The PDK used here is IHP SG13G2 with a modified .lib file: the timing, capacitance and power values were changed, while the .lef, .gds and wire RC files are unchanged. All results below are for the modified .lib, and differ from what the original PDK gives.

`src/rtl/pipe_ctrl_pkg.sv`:
```
// Shared encodings and the control word carried down the pipeline.
package pipe_ctrl_pkg;

   localparam logic [5:0] OP_RTYPE = 6'b000000;
   localparam logic [5:0] OP_ADDI  = 6'b001000;
   localparam logic [5:0] OP_LW    = 6'b100011;
   localparam logic [5:0] OP_SW    = 6'b101011;
   localparam logic [5:0] OP_BEQ   = 6'b000100;
   localparam logic [5:0] OP_BGT   = 6'b000111;
   localparam logic [5:0] OP_BNEZ  = 6'b000101;
   localparam logic [5:0] OP_BGEZ  = 6'b000001;

   localparam logic [1:0] ALU_SRC2_REG  = 2'b00;
   localparam logic [1:0] ALU_SRC2_IMM  = 2'b01;
   localparam logic [1:0] ALU_SRC2_ZERO = 2'b10;

   localparam logic WB_DATA_ALU = 1'b0;
   localparam logic WB_DATA_DM  = 1'b1;

   typedef struct packed {
      logic [1:0] src2;
      logic       data_sel;
      logic       branch;
      logic       dm_read;
      logic       dm_write;
      logic       reg_write;
      logic [5:0] op;
      logic [5:0] funct;
      logic [4:0] rs;
      logic [4:0] rt;
      logic [4:0] waddr;
   } ctrl_word_t;

   localparam ctrl_word_t CTRL_BUBBLE = '0;

   // Instructions that read rt as a source operand (not as a destination).
   function automatic logic uses_rt(input logic [5:0] op);
      return (op == OP_RTYPE) || (op == OP_BEQ) || (op == OP_BGT) || (op == OP_SW);
   endfunction

endpackage

```
`src/rtl/pipe_ctrl_unit_decode.sv`:
```
// ID-stage decoder: instruction word -> control word (pure combinational).
module ctrl_decode
   import pipe_ctrl_pkg::*;
#(
   parameter bit EXT_BR_EN = 1'b1
) (
   input  logic [31:0] instr,
   output ctrl_word_t  word
);

   logic [5:0] opcode;
   logic       known;

   assign opcode = instr[31:26];

   // Opcode table; unknown opcodes fall through to an all-zero bubble.
   always_comb begin
      // NOTE: every output gets a default first so no path leaves a latch behind.
      word  = CTRL_BUBBLE;
      known = 1'b0;
      case (opcode)
         OP_RTYPE: begin
            known          = 1'b1;
            word.src2      = ALU_SRC2_REG;
            word.waddr     = instr[15:11];
            word.reg_write = 1'b1;
         end
         OP_ADDI: begin
            known          = 1'b1;
            word.src2      = ALU_SRC2_IMM;
            word.waddr     = instr[20:16];
            word.reg_write = 1'b1;
         end
         OP_LW: begin
            known          = 1'b1;
            word.src2      = ALU_SRC2_IMM;
            word.dm_read   = 1'b1;
            word.data_sel  = WB_DATA_DM;
            word.waddr     = instr[20:16];
            word.reg_write = 1'b1;
         end
         OP_SW: begin
            known          = 1'b1;
            word.src2      = ALU_SRC2_IMM;
            word.dm_write  = 1'b1;
         end
         OP_BEQ: begin
            known          = 1'b1;
            word.src2      = ALU_SRC2_REG;
            word.branch    = 1'b1;
         end
         OP_BGT: begin
            if (EXT_BR_EN) begin
               known       = 1'b1;
               word.src2   = ALU_SRC2_REG;
               word.branch = 1'b1;
            end
         end
         OP_BNEZ, OP_BGEZ: begin
            if (EXT_BR_EN) begin
               known       = 1'b1;
               word.src2   = ALU_SRC2_ZERO;
               word.branch = 1'b1;
            end
         end
         default: ;
      endcase

      if (known) begin
         word.op    = opcode;
         word.funct = instr[5:0];
         word.rs    = instr[25:21];
         word.rt    = instr[20:16];
      end

      // r0 is hard-wired, so a write to it is dropped here (covers NOP).
      if (word.waddr == 5'd0)
         word.reg_write = 1'b0;
   end

endmodule

```
`src/rtl/pipe_ctrl_unit.sv`:
```
// Pipelined control: decode in ID, carry control through ID/EX, EX/MEM, MEM/WB,
// with load-use stall, branch flush and global hold.
module pipe_ctrl_unit
   import pipe_ctrl_pkg::*;
#(
   parameter bit EXT_BR_EN      = 1'b1,
   parameter bit BR_RESOLVE_MEM = 1'b0,
   parameter bit LOAD_USE_EN    = 1'b1
) (
   input  logic        clk_i,
   input  logic        rst_i,
   input  logic [31:0] instr_i,
   input  logic        hold_i,
   input  logic        flush_i,
   output logic        stall_o,
   output logic [1:0]  ex_alu_src2_o,
   output logic [5:0]  ex_alu_op_o,
   output logic [5:0]  ex_funct_o,
   output logic [4:0]  ex_rs_o,
   output logic [4:0]  ex_rt_o,
   output logic        mem_branch_o,
   output logic        mem_dm_read_o,
   output logic        mem_dm_write_o,
   output logic        wb_reg_write_o,
   output logic        wb_data_sel_o,
   output logic [4:0]  wb_waddr_o
);

   ctrl_word_t id_word;
   ctrl_word_t ex_q;
   ctrl_word_t mem_q;
   ctrl_word_t wb_q;
   logic       load_use;

   ctrl_decode #(.EXT_BR_EN(EXT_BR_EN)) u_decode (
      .instr (instr_i),
      .word  (id_word)
   );

   // Load in EX whose destination is a source of the ID instruction.
   always_comb begin
      load_use = 1'b0;
      if (LOAD_USE_EN && ex_q.dm_read && (ex_q.waddr != 5'd0)) begin
         if (ex_q.waddr == id_word.rs)
            load_use = 1'b1;
         else if (uses_rt(id_word.op) && (ex_q.waddr == id_word.rt))
            load_use = 1'b1;
      end
   end

   // A taken branch squashes the ID instruction anyway, so no stall is needed.
   assign stall_o = load_use & ~flush_i;

   // Stage registers; priority reset > hold > flush > stall > advance.
   always_ff @(posedge clk_i) begin
      // NOTE: non-blocking updates so every stage samples the pre-edge value of its predecessor.
      if (rst_i) begin
         ex_q  <= CTRL_BUBBLE;
         mem_q <= CTRL_BUBBLE;
         wb_q  <= CTRL_BUBBLE;
      end else if (!hold_i) begin
         wb_q <= mem_q;
         if (flush_i) begin
            ex_q  <= CTRL_BUBBLE;
            mem_q <= BR_RESOLVE_MEM ? CTRL_BUBBLE : ex_q;
         end else if (load_use) begin
            ex_q  <= CTRL_BUBBLE;
            mem_q <= ex_q;
         end else begin
            ex_q  <= id_word;
            mem_q <= ex_q;
         end
      end
   end

   assign ex_alu_src2_o  = ex_q.src2;
   assign ex_alu_op_o    = ex_q.op;
   assign ex_funct_o     = ex_q.funct;
   assign ex_rs_o        = ex_q.rs;
   assign ex_rt_o        = ex_q.rt;
   assign mem_branch_o   = mem_q.branch;
   assign mem_dm_read_o  = mem_q.dm_read;
   assign mem_dm_write_o = mem_q.dm_write;
   assign wb_reg_write_o = wb_q.reg_write;
   assign wb_data_sel_o  = wb_q.data_sel;
   assign wb_waddr_o     = wb_q.waddr;

endmodule

```
`config.mk`:
```
export PLATFORM = ihp-sg13g2
export DESIGN_NAME = pipe_ctrl_unit
export DESIGN_NICKNAME = d
export VERILOG_FILES = /design/src/rtl/pipe_ctrl_pkg.sv /design/src/rtl/pipe_ctrl_unit_decode.sv /design/src/rtl/pipe_ctrl_unit.sv
export SDC_FILE = /design/constraint.sdc
export NUM_CORES = 1
export LEC_CHECK = 0
export BUFFER_PORTS_ARGS = -buffer_cell sg13g2_buf_2
export CAP_MARGIN = 20
export CORE_ASPECT_RATIO = 1.1
export CORE_MARGIN = 18
export CORE_UTILIZATION = 50
export CTS_CLUSTER_DIAMETER = 60
export DETAILED_ROUTE_END_ITERATION = 10
export LIB_FILES = /design/modified/sg13g2_stdcell_typ_1p20V_25C.lib
export PLACE_DENSITY = 0.76
export SLEW_MARGIN = 20
export SYNTH_ARGS = -nofsm -noshare
export SYNTH_HDL_FRONTEND = slang
export SYNTH_SLANG_ARGS = --single-unit
```
`constraint.sdc`:
```
create_clock -name clk_i -period 2.75 [get_ports clk_i]
set_input_delay 0.275 -clock clk_i [delete_from_list [all_inputs] [get_ports clk_i]]
set_output_delay 0.275 -clock clk_i [all_outputs]
set_load 0.01 [all_outputs]
```
`ihp-sg13g2_excerpts/config.mk`:
```
# Some lines of ihp-sg13g2/config.mk
# The design's config.mk overrides what is set with ?=.
export DONT_USE_CELLS += \
sg13g2_lgcp_1 \
sg13g2_sighold \
sg13g2_slgcp_1 \
sg13g2_dfrbp_2
export MIN_ROUTING_LAYER    ?= Metal2
export MAX_ROUTING_LAYER    ?= Metal5
```
`ihp-sg13g2_excerpts/tech.lef`:
```
# Some lines of ihp-sg13g2/lef/sg13g2_tech.lef
LAYER Metal2
  TYPE ROUTING ;
  DIRECTION VERTICAL ;
  PITCH 0.48 ;
  WIDTH 0.20 ;
END Metal2
LAYER Metal3
  TYPE ROUTING ;
  DIRECTION HORIZONTAL ;
  PITCH 0.42 ;
  WIDTH 0.20 ;
END Metal3
LAYER Metal4
  TYPE ROUTING ;
  DIRECTION VERTICAL ;
  PITCH 0.48 ;
  WIDTH 0.20 ;
END Metal4
LAYER Metal5
  TYPE ROUTING ;
  DIRECTION HORIZONTAL ;
  PITCH 0.42 ;
  WIDTH 0.20 ;
END Metal5
# Some lines of ihp-sg13g2/lef/sg13g2_stdcell.lef
SITE CoreSite
  CLASS CORE ;
  SIZE 0.48 BY 3.78 ;
END CoreSite
```
`ihp-sg13g2_excerpts/setRC.tcl`:
```
# Some lines of ihp-sg13g2/setRC.tcl
# kohm/um and pF/um, for estimates until the routed wires are extracted.
set_layer_rc -layer Metal2 -resistance 2.53519E-03 -capacitance 1.69121E-04
set_layer_rc -layer Metal3 -resistance 1.54329E-03 -capacitance 1.82832E-04
set_layer_rc -layer Metal4 -resistance 6.31424E-04 -capacitance 1.66454E-04
set_layer_rc -layer Metal5 -resistance 6.84051E-04 -capacitance 8.57431E-05
set_wire_rc -signal -resistance 2.07259E-03 -capacitance 1.73072E-04
set_wire_rc -clock -resistance 2.48603E-03 -capacitance 1.44812E-04
```
`ihp-sg13g2_excerpts/modified/cells.lib`:
```
/* Modified .lib (not the original IHP SG13G2 values) */
/* Excerpt of the modified library that the flow read. It holds, for a selection of cell families,
   the type with the most instances after synthesis (run 1). Some cells of the worst setup path
   after synthesis (run 1) are included. Some of that path's arcs have their delay table, with only
   the index points near the path's slews and loads. Of an arc's conditions, only those that set its
   delay on the path are kept. The other tables are samples, cut to their first index points.
   Everything else is left out. */
/* /design/modified/sg13g2_stdcell_typ_1p20V_25C.lib (modified) */
library (sg13g2_stdcell_typ_1p20V_25C) {
  delay_model : table_lookup;
  capacitive_load_unit (1,pf);
  leakage_power_unit : "1pW";
  time_unit : "1ns";
  voltage_unit : "1V";
  input_threshold_pct_fall : 50;
  input_threshold_pct_rise : 50;
  nom_voltage : 1.2;
  output_threshold_pct_fall : 50;
  output_threshold_pct_rise : 50;
  slew_lower_threshold_pct_fall : 20;
  slew_lower_threshold_pct_rise : 20;
  slew_upper_threshold_pct_fall : 80;
  slew_upper_threshold_pct_rise : 80;
  power_lut_template (POWER_7x7ds1) {
    variable_1 : input_transition_time;
    variable_2 : total_output_net_capacitance;
  }
  lu_table_template (TIMING_DELAY_7x7ds1) {
    variable_1 : input_net_transition;
    variable_2 : total_output_net_capacitance;
  }
  power_lut_template (passive_POWER_7x1ds1) {
    variable_1 : input_transition_time;
  }
  cell (sg13g2_a21o_1) {
    area : 12.7008;
    cell_leakage_power : 128.22;
    pin (X) {
      direction : "output";
      function : "((A1*A2)+B1)";
      max_capacitance : 0.3;
      internal_power () {
        related_pin : "B1";
        rise_power (POWER_7x7ds1) {
          index_1 ("0.0186, 0.0966, 0.174");
          index_2 ("0.001, 0.0234, 0.039");
          values ( \
            "0.00761509, 0.00812212, 0.00812387", \
            "0.00718129, 0.0076116, 0.00777499", \
            "0.00718992, 0.00747649, 0.0074954" \
          );
        }
      }
    }
    pin (A1) {
      direction : "input";
      capacitance : 0.00288063;
      rise_capacitance : 0.00287258;
      fall_capacitance : 0.0028887;
    }
    pin (A2) {
      direction : "input";
      capacitance : 0.00297578;
      rise_capacitance : 0.00302247;
      fall_capacitance : 0.00292908;
    }
    pin (B1) {
      direction : "input";
      capacitance : 0.00278953;
      rise_capacitance : 0.00285772;
      fall_capacitance : 0.00272135;
    }
  }
  cell (sg13g2_a22oi_1) {
    area : 10.8486;
    pin (Y) {
      direction : "output";
      function : "!((A1*A2)+(B1*B2))";
      max_capacitance : 0.3;
      timing () {
        related_pin : "B2";
        timing_sense : negative_unate;
        timing_type : combinational;
        when : "(A1 * !A2)";
        cell_rise (TIMING_DELAY_7x7ds1) {
          index_1 ("0.0186, 0.0966");
          index_2 ("0.001, 0.0234");
          values ( \
            "0.073804, 0.273751", \
            "0.115845, 0.327146" \
          );
        }
      }
    }
    pin (A1) {
      direction : "input";
      capacitance : 0.00328983;
      rise_capacitance : 0.0032654;
      fall_capacitance : 0.00331425;
    }
    pin (A2) {
      direction : "input";
      capacitance : 0.00328143;
      rise_capacitance : 0.00333588;
      fall_capacitance : 0.00322699;
    }
    pin (B1) {
      direction : "input";
      capacitance : 0.00322014;
      rise_capacitance : 0.00336555;
      fall_capacitance : 0.00307474;
    }
    pin (B2) {
      direction : "input";
      capacitance : 0.00319631;
      rise_capacitance : 0.00326352;
      fall_capacitance : 0.00312912;
    }
  }
  cell (sg13g2_and2_1) {
    area : 9.072;
    cell_leakage_power : 130.73;
    pin (X) {
      direction : "output";
      function : "(A*B)";
      max_capacitance : 0.3;
      timing () {
        related_pin : "A";
        timing_sense : positive_unate;
        timing_type : combinational;
        cell_rise (TIMING_DELAY_7x7ds1) {
          index_1 ("0.0186, 0.0966, 0.174");
          index_2 ("0.001, 0.0234, 0.039");
          values ( \
            "0.102761, 0.209377, 0.277117", \
            "0.152655, 0.26078, 0.328402", \
            "0.185397, 0.294802, 0.362774" \
          );
        }
      }
    }
    pin (A) {
      direction : "input";
      capacitance : 0.00193235;
      rise_capacitance : 0.00193372;
      fall_capacitance : 0.00193096;
    }
    pin (B) {
      direction : "input";
      capacitance : 0.00192745;
      rise_capacitance : 0.00196802;
      fall_capacitance : 0.00188688;
    }
  }
  cell (sg13g2_buf_1) {
    area : 7.2576;
    cell_leakage_power : 84.9441;
    pin (X) {
      direction : "output";
      function : "A";
      max_capacitance : 0.3;
    }
    pin (A) {
      direction : "input";
      capacitance : 0.00174281;
      rise_capacitance : 0.0017654;
      fall_capacitance : 0.00172022;
    }
  }
  cell (sg13g2_buf_8) {
    area : 23.5872;
    pin (X) {
      direction : "output";
      function : "A";
      max_capacitance : 2.4;
      timing () {
        related_pin : "A";
        timing_sense : positive_unate;
        timing_type : combinational;
        cell_rise (TIMING_DELAY_7x7ds1) {
          index_1 ("0.0186, 0.0966, 0.174, 0.3294");
          index_2 ("0.001, 0.1872, 0.312");
          values ( \
            "0.0910688, 0.209799, 0.281302", \
            "0.152696, 0.273343, 0.344603", \
            "0.19279, 0.316637, 0.387744", \
            "0.250766, 0.381888, 0.45242" \
          );
        }
      }
    }
    pin (A) {
      direction : "input";
      capacitance : 0.00659565;
      rise_capacitance : 0.00670581;
      fall_capacitance : 0.00648549;
    }
  }
  cell (sg13g2_dfrbpq_1) {
    area : 48.9888;
    cell_leakage_power : 306.31;
    pin (Q) {
      direction : "output";
      function : "IQ";
      max_capacitance : 0.3;
      timing () {
        related_pin : "CLK";
        timing_sense : non_unate;
        timing_type : rising_edge;
        cell_rise (TIMING_DELAY_7x7ds1) {
          index_1 ("0.0186, 0.0966, 0.174");
          index_2 ("0.001, 0.0234");
          values ( \
            "0.248536, 0.352274", \
            "0.308274, 0.412926", \
            "0.349088, 0.453548" \
          );
        }
      }
    }
    pin (CLK) {
      direction : "input";
      capacitance : 0.00271429;
      rise_capacitance : 0.00290996;
      fall_capacitance : 0.002486;
      internal_power () {
        rise_power (passive_POWER_7x1ds1) {
          index_1 ("0.0186, 0.0966");
          values ( \
            "0.0119305, 0.0115133" \
          );
        }
      }
    }
    pin (D) {
      direction : "input";
      capacitance : 0.00139123;
      rise_capacitance : 0.00138134;
      fall_capacitance : 0.00140113;
    }
    pin (RESET_B) {
      direction : "input";
      capacitance : 0.00498493;
      rise_capacitance : 0.00499466;
      fall_capacitance : 0.00497681;
    }
    ff (IQ,IQN) {
      clear : "RESET_B'";
      clocked_on : "CLK";
      next_state : "D";
    }
  }
  cell (sg13g2_inv_1) {
    area : 5.4432;
    cell_leakage_power : 37.1719;
    pin (Y) {
      direction : "output";
      function : "!(A)";
      max_capacitance : 0.3;
      timing () {
        related_pin : "A";
        timing_sense : negative_unate;
        timing_type : combinational;
        cell_rise (TIMING_DELAY_7x7ds1) {
          index_1 ("0.0186, 0.0966, 0.174");
          index_2 ("0.001, 0.0234");
          values ( \
            "0.0252946, 0.104423", \
            "0.0489951, 0.156676", \
            "0.0608349, 0.198067" \
          );
        }
      }
    }
    pin (A) {
      direction : "input";
      capacitance : 0.00229396;
      rise_capacitance : 0.00233536;
      fall_capacitance : 0.00225257;
    }
  }
  cell (sg13g2_nand2_1) {
    area : 7.2576;
    cell_leakage_power : 51.9972;
    pin (Y) {
      direction : "output";
      function : "!(A*B)";
      max_capacitance : 0.3;
      internal_power () {
        related_pin : "B";
        rise_power (POWER_7x7ds1) {
          index_1 ("0.0186, 0.0966");
          index_2 ("0.001, 0.0234, 0.039");
          values ( \
            "0.00153452, 0.00165058, 0.00163117", \
            "0.00141451, 0.0015435, 0.00154758" \
          );
        }
      }
    }
    pin (A) {
      direction : "input";
      capacitance : 0.0024819;
      rise_capacitance : 0.00251777;
      fall_capacitance : 0.00244603;
    }
    pin (B) {
      direction : "input";
      capacitance : 0.00256118;
      rise_capacitance : 0.00266259;
      fall_capacitance : 0.00245977;
    }
  }
  cell (sg13g2_nand3_1) {
    area : 9.072;
    pin (Y) {
      direction : "output";
      function : "!(A*B*C)";
      max_capacitance : 0.3;
      timing () {
        related_pin : "B";
        timing_sense : negative_unate;
        timing_type : combinational;
        cell_fall (TIMING_DELAY_7x7ds1) {
          index_1 ("0.0186, 0.0966, 0.174");
          index_2 ("0.001, 0.0234");
          values ( \
            "0.075707, 0.267873", \
            "0.112607, 0.316752", \
            "0.13694, 0.361548" \
          );
        }
      }
    }
    pin (A) {
      direction : "input";
      capacitance : 0.0024766;
      rise_capacitance : 0.00250754;
      fall_capacitance : 0.00244567;
    }
    pin (B) {
      direction : "input";
      capacitance : 0.00258816;
      rise_capacitance : 0.00267882;
      fall_capacitance : 0.0024975;
    }
    pin (C) {
      direction : "input";
      capacitance : 0.00256209;
      rise_capacitance : 0.00266621;
      fall_capacitance : 0.00245796;
    }
  }
  cell (sg13g2_nor3_1) {
    area : 9.072;
    cell_leakage_power : 114.101;
    pin (Y) {
      direction : "output";
      function : "!(A+B+C)";
      max_capacitance : 0.3;
    }
    pin (A) {
      direction : "input";
      capacitance : 0.00322175;
      rise_capacitance : 0.00317804;
      fall_capacitance : 0.00326545;
    }
    pin (B) {
      direction : "input";
      capacitance : 0.00323382;
      rise_capacitance : 0.00322354;
      fall_capacitance : 0.00324411;
    }
    pin (C) {
      direction : "input";
      capacitance : 0.00310167;
      rise_capacitance : 0.00318451;
      fall_capacitance : 0.00301883;
    }
  }
  cell (sg13g2_nor3_2) {
    area : 16.3296;
    pin (Y) {
      direction : "output";
      function : "!(A+B+C)";
      max_capacitance : 0.6;
      timing () {
        related_pin : "A";
        timing_sense : negative_unate;
        timing_type : combinational;
        cell_fall (TIMING_DELAY_7x7ds1) {
          index_1 ("0.174, 0.3294, 0.6408");
          index_2 ("0.001, 0.0468");
          values ( \
            "0.0728684, 0.161621", \
            "0.0968174, 0.216422", \
            "0.129358, 0.29672" \
          );
        }
      }
    }
    pin (A) {
      direction : "input";
      capacitance : 0.00616287;
      rise_capacitance : 0.00609248;
      fall_capacitance : 0.00623325;
    }
    pin (B) {
      direction : "input";
      capacitance : 0.00615443;
      rise_capacitance : 0.00615266;
      fall_capacitance : 0.00615618;
    }
    pin (C) {
      direction : "input";
      capacitance : 0.00596188;
      rise_capacitance : 0.00614517;
      fall_capacitance : 0.00577858;
    }
  }
  cell (sg13g2_nor4_2) {
    area : 21.7728;
    pin (Y) {
      direction : "output";
      function : "!(A+B+C+D)";
      max_capacitance : 0.6;
      timing () {
        related_pin : "B";
        timing_sense : negative_unate;
        timing_type : combinational;
        cell_rise (TIMING_DELAY_7x7ds1) {
          index_1 ("0.0186, 0.0966");
          index_2 ("0.001, 0.0468, 0.078");
          values ( \
            "0.104274, 0.373585, 0.554409", \
            "0.129137, 0.39975, 0.580935" \
          );
        }
      }
    }
    pin (A) {
      direction : "input";
      capacitance : 0.006162;
      rise_capacitance : 0.00609081;
      fall_capacitance : 0.00623318;
    }
    pin (B) {
      direction : "input";
      capacitance : 0.00611736;
      rise_capacitance : 0.0060988;
      fall_capacitance : 0.00613592;
    }
    pin (C) {
      direction : "input";
      capacitance : 0.0060691;
      rise_capacitance : 0.00609916;
      fall_capacitance : 0.00603905;
    }
    pin (D) {
      direction : "input";
      capacitance : 0.00592135;
      rise_capacitance : 0.00611899;
      fall_capacitance : 0.00572371;
    }
  }
  cell (sg13g2_o21ai_1) {
    area : 9.072;
    cell_leakage_power : 134.238;
    pin (Y) {
      direction : "output";
      function : "!((A1+A2)*B1)";
      max_capacitance : 0.3;
      timing () {
        related_pin : "A1";
        timing_sense : negative_unate;
        timing_type : combinational;
        cell_rise (TIMING_DELAY_7x7ds1) {
          index_1 ("0.0186, 0.0966, 0.174");
          index_2 ("0.001, 0.0234");
          values ( \
            "0.0681783, 0.2281", \
            "0.0972553, 0.261153", \
            "0.116162, 0.28944" \
          );
        }
      }
    }
    pin (A1) {
      direction : "input";
      capacitance : 0.00256238;
      rise_capacitance : 0.00263278;
      fall_capacitance : 0.00249198;
    }
    pin (A2) {
      direction : "input";
      capacitance : 0.00253886;
      rise_capacitance : 0.00268093;
      fall_capacitance : 0.00239678;
    }
    pin (B1) {
      direction : "input";
      capacitance : 0.00243932;
      rise_capacitance : 0.00250771;
      fall_capacitance : 0.00237093;
    }
  }
  cell (sg13g2_or3_1) {
    area : 12.7008;
    cell_leakage_power : 124.361;
    pin (X) {
      direction : "output";
      function : "(A+B+C)";
      max_capacitance : 0.3;
      timing () {
        related_pin : "A";
        timing_sense : positive_unate;
        timing_type : combinational;
        cell_rise (TIMING_DELAY_7x7ds1) {
          index_1 ("0.0186, 0.0966, 0.174");
          index_2 ("0.001, 0.0234");
          values ( \
            "0.0729487, 0.149383", \
            "0.119149, 0.196029", \
            "0.15056, 0.228674" \
          );
        }
      }
    }
    pin (A) {
      direction : "input";
      capacitance : 0.00223104;
      rise_capacitance : 0.00224014;
      fall_capacitance : 0.00222195;
    }
    pin (B) {
      direction : "input";
      capacitance : 0.00217376;
      rise_capacitance : 0.00220537;
      fall_capacitance : 0.00214216;
    }
    pin (C) {
      direction : "input";
      capacitance : 0.00206665;
      rise_capacitance : 0.00214948;
      fall_capacitance : 0.00198383;
    }
  }
  cell (sg13g2_tiehi) {
    area : 7.2576;
    cell_leakage_power : 45.2916;
    pin (L_HI) {
      direction : "output";
      function : "1";
    }
  }
  cell (sg13g2_xnor2_1) {
    area : 14.5152;
    cell_leakage_power : 116.86;
    pin (Y) {
      direction : "output";
      function : "!(A^B)";
      max_capacitance : 0.3;
      timing () {
        related_pin : "A";
        timing_sense : non_unate;
        timing_type : combinational;
        cell_rise (TIMING_DELAY_7x7ds1) {
          index_1 ("0.0186, 0.0966, 0.174");
          index_2 ("0.001, 0.0234, 0.039");
          values ( \
            "0.0728908, 0.249796, 0.370305", \
            "0.109797, 0.292901, 0.413898", \
            "0.132723, 0.330132, 0.452174" \
          );
        }
      }
    }
    pin (A) {
      direction : "input";
      capacitance : 0.00624019;
      rise_capacitance : 0.00627703;
      fall_capacitance : 0.00620335;
    }
    pin (B) {
      direction : "input";
      capacitance : 0.00564802;
      rise_capacitance : 0.00567167;
      fall_capacitance : 0.00562438;
    }
  }
}
```
Results with the modified .lib:
=== Use of the excerpt's cells after synthesis (run 1) ===
{| class="wikitable"
|+ Cells by type
! cell !! number !! area of all instances (um2)
|-
| dfrbpq_1 || 48 || 2,351.5
|-
| nand2_1 || 37 || 268.5
|-
| buf_1 || 36 || 261.3
|-
| a21o_1 || 29 || 368.3
|-
| o21ai_1 || 22 || 199.6
|-
| and2_1 || 19 || 172.4
|-
| nor3_1 || 10 || 90.7
|-
| a22oi_1 || 9 || 97.6
|-
| nand3_1 || 9 || 81.6
|-
| buf_8 || 6 || 141.5
|-
| xnor2_1 || 5 || 72.6
|-
| inv_1 || 5 || 27.2
|-
| or3_1 || 3 || 38.1
|-
| nor4_2 || 2 || 43.5
|-
| nor3_2 || 1 || 16.3
|-
| tiehi || 1 || 7.3
|-
| types not in the excerpt (18) || 76 || 785.6
|-
| all cells || 318 || 5,023.7
|}

=== Cell delays on the worst setup path before layout (run 1) ===
OpenSTA, ideal clock, no wires.

* Kind: input -> register
* Arrival at the input port: 0.2750 ns

{| class="wikitable"
|+ Arcs
! cell !! arc !! edges !! input slew (ns) !! output load (pF) !! arc delay (ns) !! arrival at the output (ns)
|-
| buf_8 || A to X || rise to rise || 0.0000 || 0.0210 || 0.0890 || 0.3640
|-
| nand3_1 || B to Y || rise to fall || 0.0377 || 0.0179 || 0.2317 || 0.5957
|-
| a21o_1 || A2 to X || fall to fall || 0.2387 || 0.0154 || 0.3180 || 0.9138
|-
| a21o_1 || A2 to X || fall to fall || 0.0999 || 0.0031 || 0.2098 || 1.1236
|-
| a22oi_1 || B2 to Y || fall to rise || 0.0432 || 0.0093 || 0.1622 || 1.2858
|-
| nor3_2 || A to Y || rise to fall || 0.1818 || 0.0249 || 0.1211 || 1.4069
|-
| nor4_2 || B to Y || fall to rise || 0.0828 || 0.0309 || 0.3012 || 1.7081
|-
| buf_8 || A to X || rise to rise || 0.3103 || 0.0302 || 0.2641 || 1.9722
|-
| a21o_1 || A2 to X || rise to rise || 0.0677 || 0.0014 || 0.1613 || 2.1335
|}

* Arrival time: 2.1335 ns
* Required time: 2.5586 ns
* Slack: 0.4251 ns

Results with the modified .lib:
==> results.md, run 1 <==
- Reg clk slew, reported paths: 0.07 ns
- H-tree levels: 3
- Worst-Margin Slew: 0.367 ns
- N_diodes: 0
- Netlist Area Pre-Place: 5020 sq um
- Worst Reg2Reg Path Length in Cells: 8
- Register area share after synthesis: 0.468
- Vias post-DR: 2259
- Initial Utilization: 0.518
- Crit path launch: ex_q[0]
- Site Rows: 27
- Reg2reg start: ex_q[0]
- #FFs+latches synth: 48
- Top-count cell post-synth: dfrbpq_1
- Hold path start: rst_i
- Fmax: 391 MHz
- Top cells by area, synth: dfrbpq_1 (47%), a21o_1 (7.3%), nand2_1 (5.3%), buf_1 (5.2%), o21ai_1 (4.0%)
- Avg WL per Cell: 22.0 um
- Crit path max-delay cell type: dfrbpq_1
- Crit path max-delay family: simple AND/OR/NAND/NOR gates
- Period utilization: 0.930
- Leading area contributor after synthesis: dfrbpq_1
- Critical path startpoint category: flip-flop
- Commonest cells in the netlist: dfrbpq_1 (48), nand2_1 (37), buf_1 (36), a21o_1 (29), o21ai_1 (22)
- Gr ovfl total: 0
- Setup violators final: 0
- Rel. slew slack: 0.854
- Largest net degree at the start of global routing: 9
- Metal2 wire length: 5280 um
- TritonCTS clock tree: built
- Hold Path Sink: mem_q[0]
- Hpwl dp: 7480 um
- Cts bufs inserted: 9
- Hold_buf cts: 0
- Max-cap viol count: 0
- Clock Sinks: 48
- WL final: 9090 um
- Crit-path cells: nor3_1, a21o_1, or4_2, a21o_1, nor4_1, nor2_1, nor2_1, buf_2
- Die area: 18600 sq um
- R2R setup slack: 0.34 ns
- RSZ-0062 raised after global routing: false
- Pwr per Cell Area: 239 nW/um^2
- Outcome: completed
- DP Area: 5610 sq um
- Setup CP Type: reg -> out
- DR WL Metal4: 170 um
- Max-fanout violation count: 0
- Metal3 routed wirelength: 3640 um
- Setup TNS: 0 ns
- Crit path time final: 2.56 ns
- Syn Inst Count: 318
- Routed vias/inst: 5.47
- Synth unique cells: 34
- Critical Path RT: 2.48 ns
- First-pass GRT wire length: 14300 um
- Slowest stage delay, CP: 0.46 ns
- Leakage: 205 nW
- Worst Skew: 0.0127 ns
- Area grow syn2layout: 14.3%
- Die height: 141 um
- Fin area: 5740 sq um
- Die W: 132 um
- Crit Reg-Reg Endpoint: ex_rt_o[4]
- Nets: 451
- Total GRT Usage: 0.0694
- WP buf/inv: 1
- Hold Path Class: in -> reg
- DRT iter0 DRCs: 122
- RD Place Congestion: 0.504
- Post-synth top area share: 0.468
- Synth Warn #: 1
- CP max FO: 8
- Post-DRT Antenna Nets: 0
- Fill cell count: 565
- Syn_area_per_cell: 15.8 sq um
- TritonRoute pass-1 iters: 4
- CTS Root Cell: buf_4
- Worst hold path stage count: 2
- I/O pin count: 71
- CP arrival: 2.28 ns
- Fin. Hold Viols: 0
- Primary FF master, synth: dfrbpq_1
- Fraction of layout cells with a size suffix above 1: 0.208
- VDD IR max: 4.67 mV
- Type of destination of the critical path: primary output
- Initial antenna violation count: 0
- DRC violations left: 0
- Core ar.: 9700 sq um
- Clk buf depth: 2
- Vias in the first global route: 2374
- Port Buffers: 64
- Max Slew Vio Count: 0
- Tap cells: 0
- Worst-Skew Late Latency: 0.39 ns
worst reg2reg max path, stage delays in order (launching register included):
cell and delay, ns:
dfrbpq_1 0.46, nor3_1 0.12, a21o_1 0.26, or4_2 0.30
a21o_1 0.23, nor4_2 0.25, nor4_2 0.12, buf_1 0.25
a21o_1 0.24
registers in the layout, summed over array words and instances, names as in the netlist:
register        count
mem_branch_o        1
mem_dm_write_o      1
ex_q                9
mem_q               7
wb_reg_write_o      1
ex_funct_o          6
wb_waddr_o          5
ex_rs_o             5
wb_data_sel_o       1
ex_alu_op_o         5
ex_rt_o             5
ex_alu_src2_o       2
through the flow:
step	hold WS [ns]	setup WS [ns]	total power, mW	instances	util
floorplan	0.389	0.425	1.09	365	-
global placement	0.409	0.114	1.12	405	0.579
detailed placement	0.417	0.0844	1.12	405	0.579
CTS	0.115	0.0928	1.38	414	0.592
global route	0.104	0.00551	1.41	413	0.592
finish	0.128	0.193	1.37	413	0.592
routing by layer:
layer / GRT usage / vias up / part of all wire
Metal5: 0 / - / 0
Metal4: 0 / 0 / 0.019
Metal3: 0.102 / 35 / 0.40
Metal2: 0.187 / 987 / 0.58
Metal1: - / 1237 / -
what timing repair did:
action | 4_1_cts | 5_1_grt
setup buffers | 0 | 0
resized for setup | 0 | 4
endpoints found under the setup margin | 0 | 1
cell usage in the layout, fill, tap and decap left out, types with 3 or more instances in the layout:
cell,Yosys,final
nand2_1,37,37
a21oi_2,3,3
a22oi_1,9,9
inv_1,5,5
o21ai_1,22,22
nand3_1,9,9
buf_1,36,20
nor2_1,9,9
nor2b_1,3,3
or3_1,3,3
xnor2_1,5,5
a21oi_1,19,19
a21o_1,29,29
and2_1,19,19
buf_4,1,9
nor4_1,5,5
nand2b_1,21,21
tiehi,1,48
dfrbpq_2,0,3
dfrbpq_1,48,45
buf_2,0,65
nor3_1,10,10
power by group:
group          total (mW)  switching (mW)  internal [mW]
Sequential           1.01         0.00131           1.01
Clock               0.277           0.139          0.137
Combinational      0.0815          0.0480         0.0334
cell type report:
class	instances	area, sq um	area share
Tie cell	49	356	0.0619
Timing Repair Buffer	85	735	0.128
Sequential cell	48	2360	0.410
Inverter	5	27.2	0.00474
Multi-Input combinational cell	217	2140	0.372
Clock buffer	9	131	0.0227
worst max path at each step:
stage,end,cells past startpoint,slack [ns]
6_report,stall_o,8,0.19
5_1_grt,stall_o,8,0.006
4_1_cts,stall_o,10,0.09
3_5_place_dp,ex_rt_o[4],9,0.08
3_3_place_gp,ex_funct_o[5],9,0.11
2_1_floorplan,ex_funct_o[0],9,0.43
logic make-up after synthesis:
| logic type | share of synthesized area |
|---|---|
| other | 0.00289 |
| xor gates and xnor gates | 0.0144 |
| DFF | 0.468 |
| AOI/OAI and AO/OA | 0.178 |
| buffers and inverters | 0.103 |
| and+or+nand+nor | 0.233 |
Note: power is estimated with default switching activity, not from simulation.
==> run 2, diff against run 1 <==
CTS_BUF_LIST = sg13g2_buf_16   (was not set)
Results with the modified .lib:
==> run 2 against run 1 <==
Net effect: cell count is 0.24% higher; combinational power up 0.5%; sequential share of layout area down 2.0 points; critical path type is now in -> out.
==> results.md, run 2 (synthesis gave the netlist of run 1 again) <==
- Type of destination of the critical path: primary output
- Fraction of layout cells with a size suffix above 1: 0.198 (-0.0102)
- Worst-Skew Late Latency: 0.26 ns (-0.13 ns)
- Site Rows: 27 (unchanged)
- Core ar.: 9700 sq um (unchanged)
- Placed Cells incl. Taps: 405 (unchanged)
- VDD IR max: 7.95 mV (+70%)
- Clk buf depth: 2 (unchanged)
- Hold_buf cts: 0 (unchanged)
- Clock Sinks: 48 (unchanged)
- Setup CP Type: in -> out
- Number of post-CTS setup repair buffers: 0 (unchanged)
- Max-cap viol count: 0 (unchanged)
- Max Slew Vio Count: 0 (unchanged)
- Die area: 18600 sq um (unchanged)
- Initial antenna violation count: 0 (unchanged)
- PnR Total Power: 1.83 mW (+33%)
- Cts bufs inserted: 9 (unchanged)
- Rel. slew slack: 0.852 (-0.00128)
- Outcome: completed
- Reg clk slew, reported paths: 0.04 ns (-0.03 ns)
- Fmax: 394 MHz (+0.62%)
- Fill cell count: 539 (-4.6%)
- RD Place Congestion: 0.504 (unchanged)
- Leakage: 199 nW (-3.0%)
- Fin. Hold Viols: 0 (unchanged)
- N_diodes: 0 (unchanged)
- Routed vias/inst: 5.57 (+1.9%)
- Die height: 141 um (unchanged)
- TritonRoute pass-1 iters: 4 (unchanged)
- CTS Root Cell: buf_16
- Period utilization: 0.924 (-0.00571)
- DRT iter0 DRCs: 143 (+17%)
- WP buf/inv: 3 (+2)
- Avg WL per Cell: 22.3 um (+1.1%)
- Die W: 132 um (unchanged)
- Nets: 452 (+0.22%)
- Worst Skew: 0.00211 ns (-0.0106 ns)
- Port Buffers: 64 (unchanged)
- Worst hold path stage count: 2 (unchanged)
- Max-fanout violation count: 0 (unchanged)
- Initial Utilization: 0.518 (unchanged)
- Hold Path Class: in -> reg
- Commonest non-fill, non-tap cell in the layout: buf_2
- Non-filler instance count after layout: 414 (+0.24%)
- Post-CTS sizing: 0 (unchanged)
- First-pass GRT wire length: 14700 um (+2.5%)
- Setup violators final: 0 (unchanged)
- DRC violations left: 0 (unchanged)
- Largest net degree at the start of global routing: 9 (unchanged)
- Crit path time final: 2.54 ns (-0.0157 ns)
- Vias in the first global route: 2399 (+1.1%)
- Worst Reg2Reg Path Length in Cells: 8 (unchanged)
- Total GRT Usage: 0.0716 (+0.00215)
- RSZ-0062 raised after global routing: false
- Area grow syn2layout: 19.9%
- CP max FO: 8 (unchanged)
- Most frequent cells in the layout: buf_2 (64), dfrbpq_1 (48), tiehi (48), nand2_1 (37), a21o_1 (29)
- Pwr per Cell Area: 304 nW/um^2 (+27%)
- CP arrival: 2.27 ns (about the same)
- H-tree levels: 3 (unchanged)
- I/O pin count: 71 (unchanged)
- Post-DRT Antenna Nets: 0 (unchanged)
- Slowest stage delay, CP: 0.36 ns (-0.10 ns)
- Crit path max-delay family: compound AO/OA/AOI/OAI gates
- Critical Path RT: 2.48 ns (about the same)
- WL final: 9220 um (+1.4%)
- Crit path max-delay cell type: a21o_1
- Largest register FFs: 9 (unchanged)
- Vias post-DR: 2307 (+2.1%)
- Hpwl dp: 7480 um (unchanged)
- Worst-Margin Slew: 0.370 ns (+0.00320 ns)
- Largest Register: ex_q
- Critical path startpoint category: input port
- Tap cells: 0 (unchanged)
- Crit-path cells: buf_2, nand3_1, a21o_1, a21oi_2, a22oi_1, nor3_2, buf_1, nor2_1, nor2_1, buf_2
- TritonCTS clock tree: built
- Gr ovfl total: 0 (unchanged)
- Setup TNS: 0 ns (unchanged)
- Critical path depth in cells: 10 (+2)
[run 2: changes by cell type in the layout (fill, tap and decap cells not counted)]
cell      change
buf_4         -9
dfrbpq_2      -3
dfrbpq_1      +3
buf_2         -1
buf_16        +9
buf_1         +2
[run 2: stage by stage]
stage	instance area (sq um)	hold slack [ns]	util	setup slack [ns]
global placement	5610	0.409	0.579	0.114
CTS	6020	0.247	0.621	0.248
floorplan	5370	0.389	-	0.425
global route	6020	0.260	0.621	0.0338
detailed placement	5610	0.417	0.579	0.0844
finish	6020	0.256	0.621	0.209
[run 2: worst paths after layout]
kind	from	endpoint	slack, ns
worst max-delay path	instr_i[26]	stall_o	0.21
worst min-delay path	rst_i	mem_q[0]	0.26
worst max register to register	ex_q[1]	ex_rt_o[4]	0.35
worst min register to register	ex_q[27]	ex_q[27]	0.43
[run 2: where the power goes]
group	switching, mW	total, mW	internal, mW
Clock	0.182	0.726	0.544
Sequential	0.00131	1.02	1.02
Combinational	0.0484	0.0819	0.0334
Total	0.232	1.83	1.60
[run 2: routing by layer]
layer | wire [um] | up-vias | global-route usage
Metal2 | 5380 | 1028 | 0.198
Metal4 | 172 | 0 | 0.000522
Metal5 | 0 | - | 0
Metal1 | - | 1244 | -
Metal3 | 3660 | 35 | 0.101
[run 2: area by class of cell]
type / count / area, sq um / share of cell area
sequential: 48 / 2350 / 0.390
multi-input combinational: 217 / 2140 / 0.355
timing repair buffer: 86 / 740 / 0.123
clock buffer: 9 / 408 / 0.0678
tie: 49 / 356 / 0.0591
inverter: 5 / 27.2 / 0.00452
==> run 3, diff against run 2 <==
CORE_MARGIN = 22   (was 18)
Results with the modified .lib:
==> run 3 against run 2 <==
Net effect: count of clock-buffer cells in the layout unchanged; sequential share of layout area about the same; combinational power decreased by 1%; via count decreased by 3.0%; critical endpoint is now ex_funct_o[3]; global-route usage decreased by 0.76 points; clock power increased by 0.8%; flip-flop and latch count unchanged; sequential power about the same; largest power group unchanged; cell count decreased by 0.24%; clock skew about the same; routed wire length increased by 2.7%.
==> results.md, run 3 (synthesis gave the netlist of run 1 again) <==
- Site Rows: 27 (unchanged)
- TritonCTS clock tree: built
- Pwr per Cell Area: 305 nW/um^2 (+0.35%)
- Hpwl dp: 7660 um (+2.4%)
- Post-DRT Antenna Nets: 0 (unchanged)
- Routed vias/inst: 5.42 (-2.8%)
- Largest Register: ex_q
- R2R setup slack: 0.30 ns (-0.05 ns)
- Most frequent cells in the layout: buf_2 (65), dfrbpq_1 (48), tiehi (48), nand2_1 (37), a21o_1 (29)
- RSZ-0062 raised after global routing: false
- Max-cap viol count: 0 (unchanged)
- Worst Reg2Reg Path Length in Cells: 8 (unchanged)
- Switching Share: 0.129 (+0.00233)
- Rel. slew slack: 0.843 (-0.00933)
- Port Buffers: 64 (unchanged)
- Commonest non-fill, non-tap cell in the layout: buf_2
- Area grow syn2layout: 19.8% (about the same)
- RD Place Congestion: 0.533 (+5.6%)
- Die area: 20800 sq um (+12%)
- Total GRT Usage: 0.0640 (-0.00760)
- Hold path start: rst_i
- I/O pin count: 71 (unchanged)
- Metal3 routed wirelength: 3770 um (+3.0%)
- Max-fanout violation count: 0 (unchanged)
- Period utilization: 0.893 (-0.0308)
- Vias in the first global route: 2335 (-2.7%)
- Fin area: 6020 sq um (about the same)
- Placed Cells incl. Taps: 404 (-0.25%)
- Non-filler instance count after layout: 413 (-0.24%)
- Number of post-CTS setup repair buffers: 0 (unchanged)
- Reg power frac: 0.557 (-0.002)
- CP arrival: 2.53 ns (+0.26 ns)
- CP max FO: 8 (unchanged)
- N_diodes: 0 (unchanged)
- Largest register FFs: 9 (unchanged)
- Cts bufs inserted: 9 (unchanged)
- Clk buf depth: 2 (unchanged)
- DP Area: 5610 sq um (about the same)
- Initial Utilization: 0.518 (unchanged)
- Critical path startpoint category: input port
- VDD IR max: 1.89 mV (-76%)
- P_sw: 0.237 mW (+2.1%)
- Hold Path Sink: mem_q[2]
- Setup CP Type: in -> reg
- Worst hold path stage count: 2 (unchanged)
- Fin. Hold Viols: 0 (unchanged)
- Fraction of layout cells with a size suffix above 1: 0.201 (+0.00290)
- Type of destination of the critical path: flip-flop
- Worst-Margin Slew: 0.394 ns (+0.0234 ns)
- Fmax: 407 MHz (+3.5%)
- Die height: 149 um (+5.7%)
- Clock Sinks: 48 (unchanged)
- Leakage: 201 nW (+1.2%)
- Clock group share of total power: 0.398 (+0.002)
- Setup violators final: 0 (unchanged)
- Crit path time final: 2.46 ns (-0.0848 ns)
- CTS Root Cell: buf_16
- H-tree levels: 3 (unchanged)
- Top cell by count, worst path: a21o_1
- Hold Path Class: in -> reg
- Hold WS: 0.289 ns (+0.0326 ns)
- DRT iter0 DRCs: 137 (-4.2%)
- Slowest stage delay, CP: 0.37 ns (about the same)
- Internal power: 1.60 mW (about the same)
- TritonRoute pass-1 iters: 4 (unchanged)
- WL final: 9460 um (+2.7%)
- Die W: 140 um (+6.1%)
- Gr ovfl total: 0 (unchanged)
- Avg WL per Cell: 22.9 um (+2.9%)
- Crit path max-delay cell type: buf_1
- Fill cell count: 529 (-1.9%)
- Crit Reg-Reg Endpoint: ex_funct_o[3]
- WP buf/inv: 2 (-1)
- Crit-path cells: buf_2, nand3_1, a21o_1, a21o_1, a22oi_1, nor4_2, nor4_2, buf_1, a21o_1
- Worst Skew: 0.00188 ns (-0.000231 ns)
- Initial antenna violation count: 0 (unchanged)
- Logic pwr share: 0.044 (about the same)
- Max Slew Vio Count: 0 (unchanged)
- Critical Path RT: 2.82 ns (+0.34 ns)
- Post-CTS sizing: 0 (unchanged)
- Reg clk slew, reported paths: 0.04 ns (about the same)
- First-pass GRT wire length: 14600 um (-0.29%)
- Core ar.: 9700 sq um (unchanged)
- Metal2 wire length: 5480 um (+1.8%)
- Outcome: completed
- DR WL Metal4: 215 um (+25%)
- Worst-Skew Late Latency: 0.27 ns (about the same)
- Largest net degree at the start of global routing: 9 (unchanged)
- Hold_buf cts: 0 (unchanged)
- Nets: 451 (-0.22%)
- Final Core Density: 0.620 (about the same)
- Tap cells: 0 (unchanged)
- Vias post-DR: 2238 (-3.0%)
- Setup TNS: 0 ns (unchanged)
- Reg2reg start: ex_q[1]
- Crit path max-delay family: compound AO/OA/AOI/OAI gates
- DRC violations left: 0 (unchanged)
-- run 3: cell type report --
class / count / area, sq um / share of cell area
Sequential cell: 48 / 2350 / 0.391
Clock buffer: 9 / 408 / 0.0679
Timing Repair Buffer: 85 / 735 / 0.122
Tie cell: 49 / 356 / 0.0591
Multi-Input combinational cell: 217 / 2140 / 0.356
Inverter: 5 / 27.2 / 0.00452
-- run 3: metal layers --
metal | up-vias | global-route usage | part of all wire
Metal3 | 37 | 0.0907 | 0.40
Metal1 | 1234 | - | -
Metal4 | 0 | 0 | 0.023
Metal2 | 967 | 0.177 | 0.58
Metal5 | - | 0 | 0
-- run 3: worst max path at each step --
stage           startpoint             to  slack, ns  cells after the start
6_report       instr_i[26]  ex_funct_o[3]       0.29                      9
5_1_grt            ex_q[2]        stall_o       0.07                     10
4_1_cts            ex_q[2]        stall_o       0.30                     10
3_5_place_dp   instr_i[26]  ex_funct_o[3]       0.03                      9
3_3_place_gp   instr_i[26]  ex_funct_o[5]       0.09                      9
2_1_floorplan  instr_i[26]  ex_funct_o[0]       0.43                      9
-- run 3: power by group through the flow --
stage	Sequential, mW	Clock (mW)	Combinational (mW)
finish	1.02	0.732	0.0811
global placement	1.04	0	0.0776
CTS	1.02	0.743	0.0797
detailed placement	1.04	0	0.0795
floorplan	1.04	0	0.0549
global route	1.02	0.770	0.0901
-- run 3: per-stage QoR --
stage / setup slack (ns) / power [mW]
detailed placement: 0.0308 / 1.12
finish: 0.294 / 1.84
floorplan: 0.425 / 1.09
global placement: 0.0860 / 1.11
CTS: 0.301 / 1.85
global route: 0.0741 / 1.88
